<file path="config.mk">
export PLATFORM = ihp-sg13g2
export DESIGN_NAME = periph_bus_arbiter
export DESIGN_NICKNAME = d
export VERILOG_FILES = /design/src/rtl/periph_bus_arbiter.sv
export SDC_FILE = /design/constraint.sdc
export NUM_CORES = 1
export LEC_CHECK = 0
export BUFFER_PORTS_ARGS = -buffer_cell sg13g2_buf_2
export CAP_MARGIN = 5
export CORE_ASPECT_RATIO = 1.1
export CORE_MARGIN = 20
export CORE_UTILIZATION = 45
export CTS_BUF_LIST = sg13g2_buf_8 sg13g2_buf_16
export CTS_CLUSTER_DIAMETER = 80
export CTS_CLUSTER_SIZE = 4
export DETAILED_ROUTE_END_ITERATION = 10
export PLACE_DENSITY_LB_ADDON = 0.05
export SLEW_MARGIN = 20
export SYNTH_ARGS = -nofsm -noshare
export SYNTH_HDL_FRONTEND = slang
export SYNTH_SLANG_ARGS = --single-unit
</file>
<file path="constraint.sdc">
create_clock -name clk -period 1.45 [get_ports clk]
set_clock_uncertainty 0.15 [all_clocks]
set_input_delay 0 -clock clk [delete_from_list [all_inputs] [get_ports clk]]
set_output_delay 0 -clock clk [all_outputs]
set_load 0.03 [all_outputs]
</file>
<file path="src/rtl/periph_bus_arbiter.sv">
// Two-master round-robin arbiter for the peripheral bus, one transaction in flight at a time.
// Optional slave timeout is enabled by defining ARB_TIMEOUT_EN.
module periph_bus_arbiter #(
    parameter int              AW             = 32,
    parameter int              DW             = 32,
    parameter int              TIMEOUT_CYCLES = 255,
    parameter logic [DW-1:0]   ERR_DATA       = DW'(32'hDEAD_BEEF)
) (
    input  logic          clk,
    input  logic          rst,

    input  logic          m0_req,
    input  logic          m0_write,
    input  logic [AW-1:0] m0_addr,
    input  logic [DW-1:0] m0_wdata,
    output logic [DW-1:0] m0_rdata,
    output logic          m0_ack,
    output logic          m0_err,

    input  logic          m1_req,
    input  logic          m1_write,
    input  logic [AW-1:0] m1_addr,
    input  logic [DW-1:0] m1_wdata,
    output logic [DW-1:0] m1_rdata,
    output logic          m1_ack,
    output logic          m1_err,

    output logic          s_read,
    output logic          s_write,
    output logic [AW-1:0] s_addr,
    output logic [DW-1:0] s_wdata,
    input  logic [DW-1:0] s_rdata,
    input  logic          s_ack,

    output logic          grant
);

    typedef enum logic [1:0] {
        IDLE = 2'd0,
        BUSY = 2'd1,
        RESP = 2'd2
    } state_t;

    state_t state;
    logic   last_winner;

    // On a tie the master that did not win last time gets the bus.
    logic pick;
    always_comb begin
        pick = 1'b0;
        if (m0_req && m1_req) pick = ~last_winner;
        else if (m1_req)      pick = 1'b1;
    end

    // Writes return zero data; reads return whatever the slave drove with s_ack.
    logic [DW-1:0] ack_data;
    assign ack_data = s_write ? '0 : s_rdata;

`ifdef ARB_TIMEOUT_EN
    logic [7:0] tmo_cnt;
    logic       m0_err_q;
    logic       m1_err_q;
    assign m0_err = m0_err_q;
    assign m1_err = m1_err_q;
`else
    assign m0_err = 1'b0;
    assign m1_err = 1'b0;
    logic unused_cfg;
    assign unused_cfg = ^{ERR_DATA, 8'(TIMEOUT_CYCLES)};
`endif

    // NOTE: all state here is sequential, so every assignment in this block is non-blocking.
    always_ff @(posedge clk or negedge rst) begin
        if (!rst) begin
            state       <= IDLE;
            last_winner <= 1'b1;
            grant       <= 1'b0;
            s_read      <= 1'b0;
            s_write     <= 1'b0;
            s_addr      <= '0;
            s_wdata     <= '0;
            m0_ack      <= 1'b0;
            m1_ack      <= 1'b0;
            m0_rdata    <= '0;
            m1_rdata    <= '0;
`ifdef ARB_TIMEOUT_EN
            tmo_cnt     <= '0;
            m0_err_q    <= 1'b0;
            m1_err_q    <= 1'b0;
`endif
        end else begin
            case (state)
                IDLE: begin
                    if (m0_req || m1_req) begin
                        state   <= BUSY;
                        grant   <= pick;
                        s_addr  <= pick ? m1_addr  : m0_addr;
                        s_wdata <= pick ? m1_wdata : m0_wdata;
                        s_write <= pick ? m1_write : m0_write;
                        s_read  <= pick ? ~m1_write : ~m0_write;
`ifdef ARB_TIMEOUT_EN
                        tmo_cnt <= '0;
`endif
                    end
                end

                BUSY: begin
                    if (s_ack) begin
                        state       <= RESP;
                        s_read      <= 1'b0;
                        s_write     <= 1'b0;
                        last_winner <= grant;
                        if (grant) begin
                            m1_ack   <= 1'b1;
                            m1_rdata <= ack_data;
                        end else begin
                            m0_ack   <= 1'b1;
                            m0_rdata <= ack_data;
                        end
                    end
`ifdef ARB_TIMEOUT_EN
                    // The final BUSY cycle without s_ack completes with an error instead.
                    else if (tmo_cnt == 8'(TIMEOUT_CYCLES - 1)) begin
                        state       <= RESP;
                        s_read      <= 1'b0;
                        s_write     <= 1'b0;
                        last_winner <= grant;
                        if (grant) begin
                            m1_ack   <= 1'b1;
                            m1_err_q <= 1'b1;
                            m1_rdata <= ERR_DATA;
                        end else begin
                            m0_ack   <= 1'b1;
                            m0_err_q <= 1'b1;
                            m0_rdata <= ERR_DATA;
                        end
                    end else begin
                        tmo_cnt <= tmo_cnt + 8'd1;
                    end
`endif
                end

                RESP: begin
                    state    <= IDLE;
                    m0_ack   <= 1'b0;
                    m1_ack   <= 1'b0;
                    m0_rdata <= '0;
                    m1_rdata <= '0;
`ifdef ARB_TIMEOUT_EN
                    m0_err_q <= 1'b0;
                    m1_err_q <= 1'b0;
`endif
                end

                default: state <= IDLE;
            endcase
        end
    end

endmodule

</file>
==> flow_summary.json, run 1 <==
{
  "ys_seq_elements": 136,
  "p_sw_frac": 0.305,
  "n_fill_cell": 1188,
  "via_per_inst": 5.86,
  "crit_path_cell_trace": "dlygate4sd3_1 -> buf_2 -> and2_1 -> dlygate4sd3_1 -> a221oi_1 -> dlygate4sd3_1 -> a22oi_1",
  "drtIter0Drc": 499,
  "cts.sinks": 136,
  "grt_max_degree": 17,
  "combinationalPowerShare": 0.357,
  "final_nets": 1503,
  "cts.clk_slew.worst_paths_ns": 0.02,
  "slew_viol_final": 0,
  "dieArea_um2": 44300,
  "ys_types": 27,
  "end_kind": "flip-flop",
  "critPathKind": "in -> reg",
  "powerDensity_nw_per_um2": 970,
  "placed_area_um2": 16000,
  "synth.cell_area_um2": 13100,
  "drt-total-wl_um": 40000,
  "routedWlPerCell_um": 29.8,
  "start_util": 0.463,
  "ios": 302,
  "clockBufferDepth": 3,
  "drc": 0,
  "slowest_stage": "dlygate4sd3_1",
  "cp_max_fo": 1,
  "ys.warnings.count": 1,
  "p_leak_uw": 0.687,
  "dp_hpwl_um": 29200,
  "h-tree-depth": 5,
  "wl_metal4_um": 2330,
  "grt_pass1_wl_um": 59700,
  "gp_congestion": 0.621,
  "cap_violations": 0,
  "status": "finished with violations",
  "hold_ws_ns": -0.0229,
  "ant_nets": 0,
  "cp_slowest_stage_delay_ns": 0.41,
  "metal2_length_um": 20700,
  "gr-usage-all-layers": 0.117,
  "timing.fmax_mhz": 711,
  "cts_tree": "built",
  "fin_area_um2": 20700,
  "seq_area_frac_synth": 0.510,
  "layout-drive-gt1-share": 0.294,
  "diodes": 0,
  "grt_pass1_vias": 8169,
  "timing.final.crit_period_ns": 1.41,
  "insertion_delay_ns": 0.36,
  "max_slew.worst_pin.slew_ns": 0.248,
  "coreArea_um2": 28200,
  "violations": "hold timing, fanout limit",
  "grt.overflow.total": 0,
  "portBuffers": 299,
  "drv_fanout": 1,
  "antenna_found_initial": 0,
  "synth_cells": 729,
  "dr_wl_metal3_um": 16900,
  "root_buffer": "buf_8",
  "rows": 46,
  "power_frac_clock": 0.232,
  "area_growth_pct": 58.3,
  "die_x_um": 203,
  "holdPathStages": 5,
  "p_switching_uw": 6120,
  "peakVddDrop_v": 0.0187,
  "hold_viol": 1,
  "setup_viol": 0,
  "seq_area_um2": 6660,
  "vias": 7862,
  "cts_made_buffers": 49,
  "p_int_uw": 13900,
  "max_slew_margin": 0.901,
  "multi_input_area_um2": 5090,
  "critPathMostFrequentCell": "dlygate4sd3_1",
  "power_uw": 20100,
  "cp-start-kind": "input port",
  "pwr-share-seq": 0.411,
  "r2r_cells": 5,
  "taps": 0,
  "die_y_um": 219,
  "cp.required_ns": 1.53,
  "fin_crit_sh": 0.970,
  "hold_class": "in -> reg",
  "cp.arrival_ns": 1.49,
  "post_synth.cell_area_avg_um2": 17.9,
  "dr.pass1.iters": 4
}
state kept, by name (all words and copies together), names as in the netlist:
name / cells
m0_rdata: 32
m1_rdata: 32
s_addr: 32
s_wdata: 32
state: 2
grant: 1
last_winner: 1
m0_ack: 1
m1_ack: 1
s_read: 1
s_write: 1
cells in the mapped netlist, drive strengths merged:
| master | instances | area [um^2] |
|---|---|---|
| a21o | 3 | 38.1 |
| a21oi | 1 | 9.07 |
| a221oi | 66 | 958 |
| a22oi | 65 | 705 |
| and2 | 129 | 1170 |
| buf | 80 | 933 |
| dfrbpq | 136 | 6660 |
| inv | 70 | 383 |
| mux2 | 64 | 1160 |
| nand2 | 5 | 39.9 |
| nand2b | 4 | 41.7 |
| nand3b | 1 | 12.7 |
| nor2 | 2 | 18.1 |
| nor2b | 34 | 312 |
| nor3 | 1 | 9.07 |
| o21ai | 65 | 590 |
| or2 | 2 | 18.1 |
| tielo | 1 | 7.26 |
layout by cell type (no fill, tap or decap), types with 2 or more instances in the layout:
master         synthesis  final
a21o_1                 3      3
a221oi_1              66     66
a22oi_1               65     65
and2_1               129    129
buf_1                 22    111
buf_16                 3     16
buf_2                 38    326
buf_4                 12     10
buf_8                  5     36
dfrbpq_1             136    136
dlygate4sd2_1          0      3
dlygate4sd3_1          0    182
inv_1                 69     77
mux2_1                64     64
nand2_1                4      4
nand2b_1               3      3
nor2b_1               33     33
o21ai_1               65     65
tielo                  1      2
cell families after synthesis:
family | share of synthesized area
buffers and inverters | 0.101
flip-flops | 0.510
AO/OA/AOI/OAI | 0.176
other | 0.000555
multiplexers | 0.0889
AND/OR/NAND/NOR | 0.124
worst paths after layout:
kind	endpoint	slack [ns]	startpoint
max in group asynchronous	m1_rdata[19]	0.47	rst
worst max register to register	s_wdata[2]	0.06	state[0]
worst max-delay path	s_wdata[10]	0.04	m1_wdata[10]
min in group asynchronous	s_addr[0]	0.27	rst
worst min-delay path	s_addr[27]	-0.02	m0_req
worst min register to register	s_wdata[18]	0.15	s_wdata[18]
metrics by stage:
step	utilization	worst slack (ns)	instances	setup TNS [ns]
floorplan	-	0.403	730	0
global placement	0.568	0.221	1093	0
detailed placement	0.569	0.153	1094	0
CTS	0.730	0.00738	1335	0
global route	0.733	-0.00988	1342	-0.0233
finish	0.733	0.0433	1342	0
routing by layer:
layer / track usage / vias to the layer above / part of all wire
Metal1: - / 3892 / -
Metal2: 0.300 / 3650 / 0.52
Metal3: 0.175 / 320 / 0.42
Metal4: 0.0110 / 0 / 0.058
Metal5: 0 / - / 0
critical path, delay by kind of cell:
| family | cells | cell delay, ns |
|---|---|---|
| buf+inv | 4 | 1.22 |
| compound gates | 2 | 0.19 |
| simple gates | 1 | 0.07 |
repair_timing:
action,in CTS,in global routing
gates resized for setup,0,14
setup buffers,0,6
setup endpoints to repair,0,11
hold buffers,184,1
hold endpoints to repair,153,1
power by group through the flow:
stage | registers, uW | clock network [uW] | logic (uW)
6_report | 8250 | 4660 | 7160
4_1_cts | 8260 | 4690 | 7050
2_1_floorplan | 9600 | 0 | 2720
5_1_grt | 8390 | 4890 | 7690
3_3_place_gp | 8280 | 0 | 6430
3_5_place_dp | 8270 | 0 | 6540
cell type report:
| type | instances | area share |
|---|---|---|
| clock buffers | 49 | 0.0727 |
| clock inverters | 8 | 0.00210 |
| inverters | 70 | 0.0185 |
| multi-input cells | 442 | 0.246 |
| flip-flops and latches | 136 | 0.322 |
| tie cells | 2 | 0.000702 |
| repair buffers | 635 | 0.338 |
Note: power is estimated with default switching activity, not from simulation.
==> inputs of run 2 (changes only) <==
--- a/config.mk
+++ b/config.mk
@@ -5,7 +5,7 @@
 export SDC_FILE = /design/constraint.sdc
 export NUM_CORES = 1
 export LEC_CHECK = 0
-export BUFFER_PORTS_ARGS = -buffer_cell sg13g2_buf_2
+export BUFFER_PORTS_ARGS = -buffer_cell sg13g2_buf_1
 export CAP_MARGIN = 5
 export CORE_ASPECT_RATIO = 1.1
 export CORE_MARGIN = 20
==> run 2 against run 1 <==
The run ends with fanout limit unresolved; count of clock-buffer cells in the layout unchanged; highest routed layer unchanged; die area is the same; critical endpoint is now s_wdata[5]; non-clock buffer count shrank 19; clock power about the same; register-to-register slack hardly changed; global-route usage fell by 0.16 points; largest power group unchanged; flip-flop and latch count unchanged.
==> flow_summary.json, run 2 (synthesis gave the netlist of run 1 again) <==
{
  "status": "finished with violations",
  "violations": "fanout limit",
  "p_leak_uw": 0.705,
  "hold_viol": 0,
  "antenna_found_initial": 0,
  "diodes": 0,
  "drv_fanout": 1,
  "cp.required_ns": 1.54,
  "final_nets": 1484,
  "timing.fmax_mhz": 716,
  "dieArea_um2": 44300,
  "fin_cells": 1323,
  "gp_congestion": 0.633,
  "p_int_uw": 13500,
  "rsz0062_at_grt": "false",
  "ant_nets": 0,
  "critPathKind": "reg -> reg",
  "setup_viol": 0,
  "slew_viol_final": 0,
  "die_x_um": 203,
  "start_util": 0.463,
  "cts_tree": "built",
  "peakVddDrop_v": 0.0121,
  "max_slew.worst_pin.slew_ns": 0.253,
  "power_frac_clock": 0.239,
  "drc": 0,
  "cp-start-kind": "flip-flop",
  "grt_pass1_vias": 8065,
  "max_slew_margin": 0.899,
  "most-common-layout-cells": "buf_1, dlygate4sd3_1, dfrbpq_1, and2_1, inv_1",
  "fin_setup_tns_ns": 0,
  "area_growth_pct": 52.0,
  "pwr-share-seq": 0.420,
  "final_common_cell": "buf_1",
  "rows": 46,
  "vias": 7735,
  "p_switching_uw": 6070,
  "drt-total-wl_um": 39000,
  "layout_setup_ws_ns": 0.0532,
  "cp.arrival_ns": 1.49,
  "timing.final.crit_period_ns": 1.40,
  "hold_ws_ns": 0.0388,
  "routedWlPerCell_um": 29.5,
  "grt.overflow.total": 0,
  "cap_violations": 0,
  "grt_pass1_wl_um": 58900,
  "die_y_um": 219,
  "dpl.cell_count": 1090,
  "powerDensity_nw_per_um2": 983,
  "hold_class": "in -> reg",
  "fin_crit_sh": 0.963,
  "cts.sinks": 136,
  "cp_max_fo": 8,
  "grt_max_degree": 17,
  "coreArea_um2": 28200,
  "p_sw_frac": 0.311,
  "insertion_delay_ns": 0.36,
  "via_per_inst": 5.85,
  "portBuffers": 299,
  "end_kind": "flip-flop",
  "utilization": 0.704,
  "h-tree-depth": 5,
  "gr-usage-all-layers": 0.116,
  "dr.pass1.iters": 5,
  "dp_hpwl_um": 29500,
  "ios": 302,
  "layout-drive-gt1-share": 0.0635,
  "cts.clk_slew.worst_paths_ns": 0.03,
  "drtIter0Drc": 393,
  "combinationalPowerShare": 0.341,
  "clockBufferDepth": 3,
  "taps": 0,
  "root_buffer": "buf_8",
  "pre_cts_ws_ns": 0.155,
  "cts_made_buffers": 49
}
## run 2: path summary, 6_finish.rpt
check,start,to,slack [ns],cells past startpoint
max reg2reg,last_winner,s_wdata[5],0.05,5
max in group asynchronous,rst,m0_rdata[14],0.45,4
min reg2reg,s_wdata[19],s_wdata[19],0.15,2
max,last_winner,s_wdata[5],0.05,5
min,m1_req,s_read,0.04,4
min in group asynchronous,rst,state[1],0.32,3
## run 2: per-layer routing
| layer | GRT usage | wire length (um) | vias to the layer above |
|---|---|---|---|
| Metal1 | - | - | 3857 |
| Metal2 | 0.298 | 20500 | 3587 |
| Metal3 | 0.172 | 16600 | 291 |
| Metal4 | 0.00931 | 1930 | 0 |
| Metal5 | 0 | 0 | - |
## run 2: worst max-delay path, stage by stage, from the launching register on
cell           delay [ns]
dfrbpq_1             0.19
nor2b_2              0.17
buf_2                0.19
o21ai_1              0.10
a22oi_1              0.10
dlygate4sd3_1        0.39
## run 2: area by class of cell
class                   count  area (um^2)
tie cells                   2         14.5
repair buffers            616         6170
clock buffers              49         1500
fillers                  1286         8340
clock inverters             8         43.5
multi-input cells         442         5090
inverters                  70          383
flip-flops and latches    136         6660
## run 2: power groups by stage
stage / Sequential, uW / Clock [uW] / Combinational (uW)
final: 8210 / 4660 / 6670
after detailed placement: 8240 / 0 / 6130
after global routing: 8350 / 4900 / 7190
after global placement: 8240 / 0 / 6010
after floorplan: 9600 / 0 / 2720
after CTS: 8220 / 4700 / 6600
## run 2: timing repair
| item | 4_1_cts | 5_1_grt |
|---|---|---|
| hold endpoints to repair | 144 | 0 |
| setup endpoints to repair | 0 | 9 |
| resized for setup | 0 | 6 |
| hold buffers | 169 | 0 |
| setup buffers | 0 | 7 |
## run 2: through the flow
step / power [uW] / cell area, um^2
2_1_floorplan: 12300 / 13100
3_3_place_gp: 14300 / 15500
3_5_place_dp: 14400 / 15500
4_1_cts: 19500 / 19800
5_1_grt: 20400 / 19900
6_report: 19500 / 19900
==> inputs of run 3 (changes only) <==
--- a/config.mk
+++ b/config.mk
@@ -9,7 +9,7 @@
 export CAP_MARGIN = 5
 export CORE_ASPECT_RATIO = 1.1
 export CORE_MARGIN = 20
-export CORE_UTILIZATION = 45
+export CORE_UTILIZATION = 51
 export CTS_BUF_LIST = sg13g2_buf_8 sg13g2_buf_16
 export CTS_CLUSTER_DIAMETER = 80
 export CTS_CLUSTER_SIZE = 4
==> run 3 against run 2 <==
The flow still finishes with violations (fanout limit); design area increased by 1.4%; routed wire length grew 6.4%; worst setup slack worse by 0.0074 ns; critical path type is now in -> reg; largest cell class unchanged; largest power group unchanged.
==> flow_summary.json, run 3 (synthesis gave the netlist of run 1 again) <==
{
  "drv_fanout": 1,
  "area_growth_pct": 54.1,
  "drtIter0Drc": 670,
  "cp.arrival_ns": 1.49,
  "h-tree-depth": 5,
  "r2r_cells": 4,
  "most-common-layout-cells": "buf_1, dlygate4sd3_1, dfrbpq_1, and2_1, inv_1",
  "n_fill_cell": 879,
  "gp_congestion": 0.624,
  "cp.required_ns": 1.53,
  "worst-r2r-setup-slack_ns": 0.12,
  "clockBufferDepth": 3,
  "placed_area_um2": 15800,
  "metal2_length_um": 21100,
  "cp-start-kind": "input port",
  "grt_max_degree": 17,
  "final_common_cell": "buf_1",
  "cts_tree": "built",
  "fin_setup_tns_ns": 0,
  "dieArea_um2": 40100,
  "drt-total-wl_um": 41500,
  "final_nets": 1500,
  "dr.pass1.iters": 5,
  "dp_hpwl_um": 28500,
  "multi_input_area_um2": 5090,
  "timing.final.crit_period_ns": 1.40,
  "cts.sinks": 136,
  "rows": 43,
  "setup_viol": 0,
  "vias": 8244,
  "crit_buf_inv": 6,
  "start_util": 0.529,
  "antenna_found_initial": 0,
  "status": "finished with violations",
  "drc": 0,
  "diodes": 0,
  "wl_metal4_um": 3710,
  "cp_top_family": "buffers and inverters",
  "timing.fmax_mhz": 712,
  "cp.depth": 8,
  "coreArea_um2": 24700,
  "grt.overflow.total": 0,
  "via_per_inst": 6.16,
  "startpoint": "m1_req",
  "layout-drive-gt1-share": 0.0732,
  "fin_area_um2": 20100,
  "die_x_um": 193,
  "rr_startpoint": "state[1]",
  "insertion_delay_ns": 0.37,
  "gr-usage-all-layers": 0.137,
  "fin_crit_sh": 0.968,
  "grt_pass1_vias": 8238,
  "crit_path_cell_trace": "dlygate4sd3_1 -> buf_1 -> inv_2 -> buf_8 -> buf_1 -> o21ai_1 -> dlygate4sd3_1 -> a22oi_1",
  "cp_max_fo": 8,
  "dr_wl_metal3_um": 16800,
  "grt_pass1_wl_um": 61600,
  "violations": "fanout limit",
  "cap_violations": 0,
  "r2r-end": "m0_rdata[20]",
  "taps": 0,
  "routedWlPerCell_um": 31.0,
  "crit_path_end": "s_wdata[7]",
  "slowest_stage": "dlygate4sd3_1",
  "cp_slowest_stage_delay_ns": 0.39,
  "peakVddDrop_v": 0.0189,
  "layout_setup_ws_ns": 0.0459,
  "hold_class": "in -> reg",
  "rsz0062_at_grt": "false",
  "portBuffers": 299,
  "max_slew.worst_pin.slew_ns": 0.251,
  "seq_area_um2": 6660,
  "powerDensity_nw_per_um2": 972,
  "cts_made_buffers": 49,
  "cts.clk_slew.worst_paths_ns": 0.03,
  "max_slew_margin": 0.900,
  "p_leak_uw": 0.497,
  "critPathKind": "in -> reg",
  "ios": 302,
  "root_buffer": "buf_8",
  "slew_viol_final": 0,
  "end_kind": "flip-flop",
  "die_y_um": 208,
  "hold_viol": 0,
  "ant_nets": 0,
  "pre_cts_ws_ns": 0.127
}
run 3: cell types whose count changed in the layout (fill, tap and decap cells not counted), sizes merged:
cell         previous run  this run
buf                   496       510
dlygate4sd3           169       171
run 3: worst min path at each step:
| stage | start | end | slack, ns | cells past startpoint |
|---|---|---|---|---|
| 2_1_floorplan | rst | grant | -0.05 | 0 |
| 3_3_place_gp | m0_addr[18] | s_addr[18] | 0.02 | 3 |
| 3_5_place_dp | m0_addr[18] | s_addr[18] | 0.03 | 3 |
| 4_1_cts | m0_addr[18] | s_addr[18] | 0.006 | 4 |
| 5_1_grt | m0_wdata[26] | s_wdata[26] | 0.02 | 4 |
| 6_report | m0_addr[20] | s_addr[20] | 0.04 | 4 |
run 3: what timing repair did:
item,4_1_cts,5_1_grt
hold buffers,171,0
gates resized for setup,0,1
endpoints found under the hold margin,136,0
setup endpoints to repair,0,1
setup buffers,0,3
run 3: final cells by class:
class / instances / share of cell area
inverters: 70 / 0.0190
flip-flops and latches: 136 / 0.331
repair buffers: 632 / 0.320
tie cells: 2 / 0.000721
multi-input cells: 442 / 0.253
clock buffers: 49 / 0.0747
clock inverters: 8 / 0.00216
run 3: routing by layer:
metal,global-route usage,vias up,part of all wire
Metal5,0,-,0
Metal4,0.0176,0,0.089
Metal3,0.190,506,0.40
Metal2,0.361,3843,0.51
Metal1,-,3895,-
run 3: worst reg2reg max path: cells and delay by family, from the launching register on:
family	cells	stage delay (ns)
flops	1	0.20
mux	1	0.17
buf+inv	1	0.21
simple gates	2	0.47
run 3: power breakdown:
group / switching [uW] / internal (uW)
Clock: 1360 / 3280
Sequential: 734 / 7530
Combinational: 4090 / 2570
Total: 6190 / 13400
run 3: metrics by stage:
stage	util	hold slack, ns	std cells	total power [uW]
CTS	0.814	0.00587	1336	19500
detailed placement	0.638	0.0286	1108	14400
finish	0.815	0.0420	1339	19600
global placement	0.638	0.0247	1108	14300
floorplan	-	-0.0530	730	12300
global route	0.815	0.0231	1339	20400
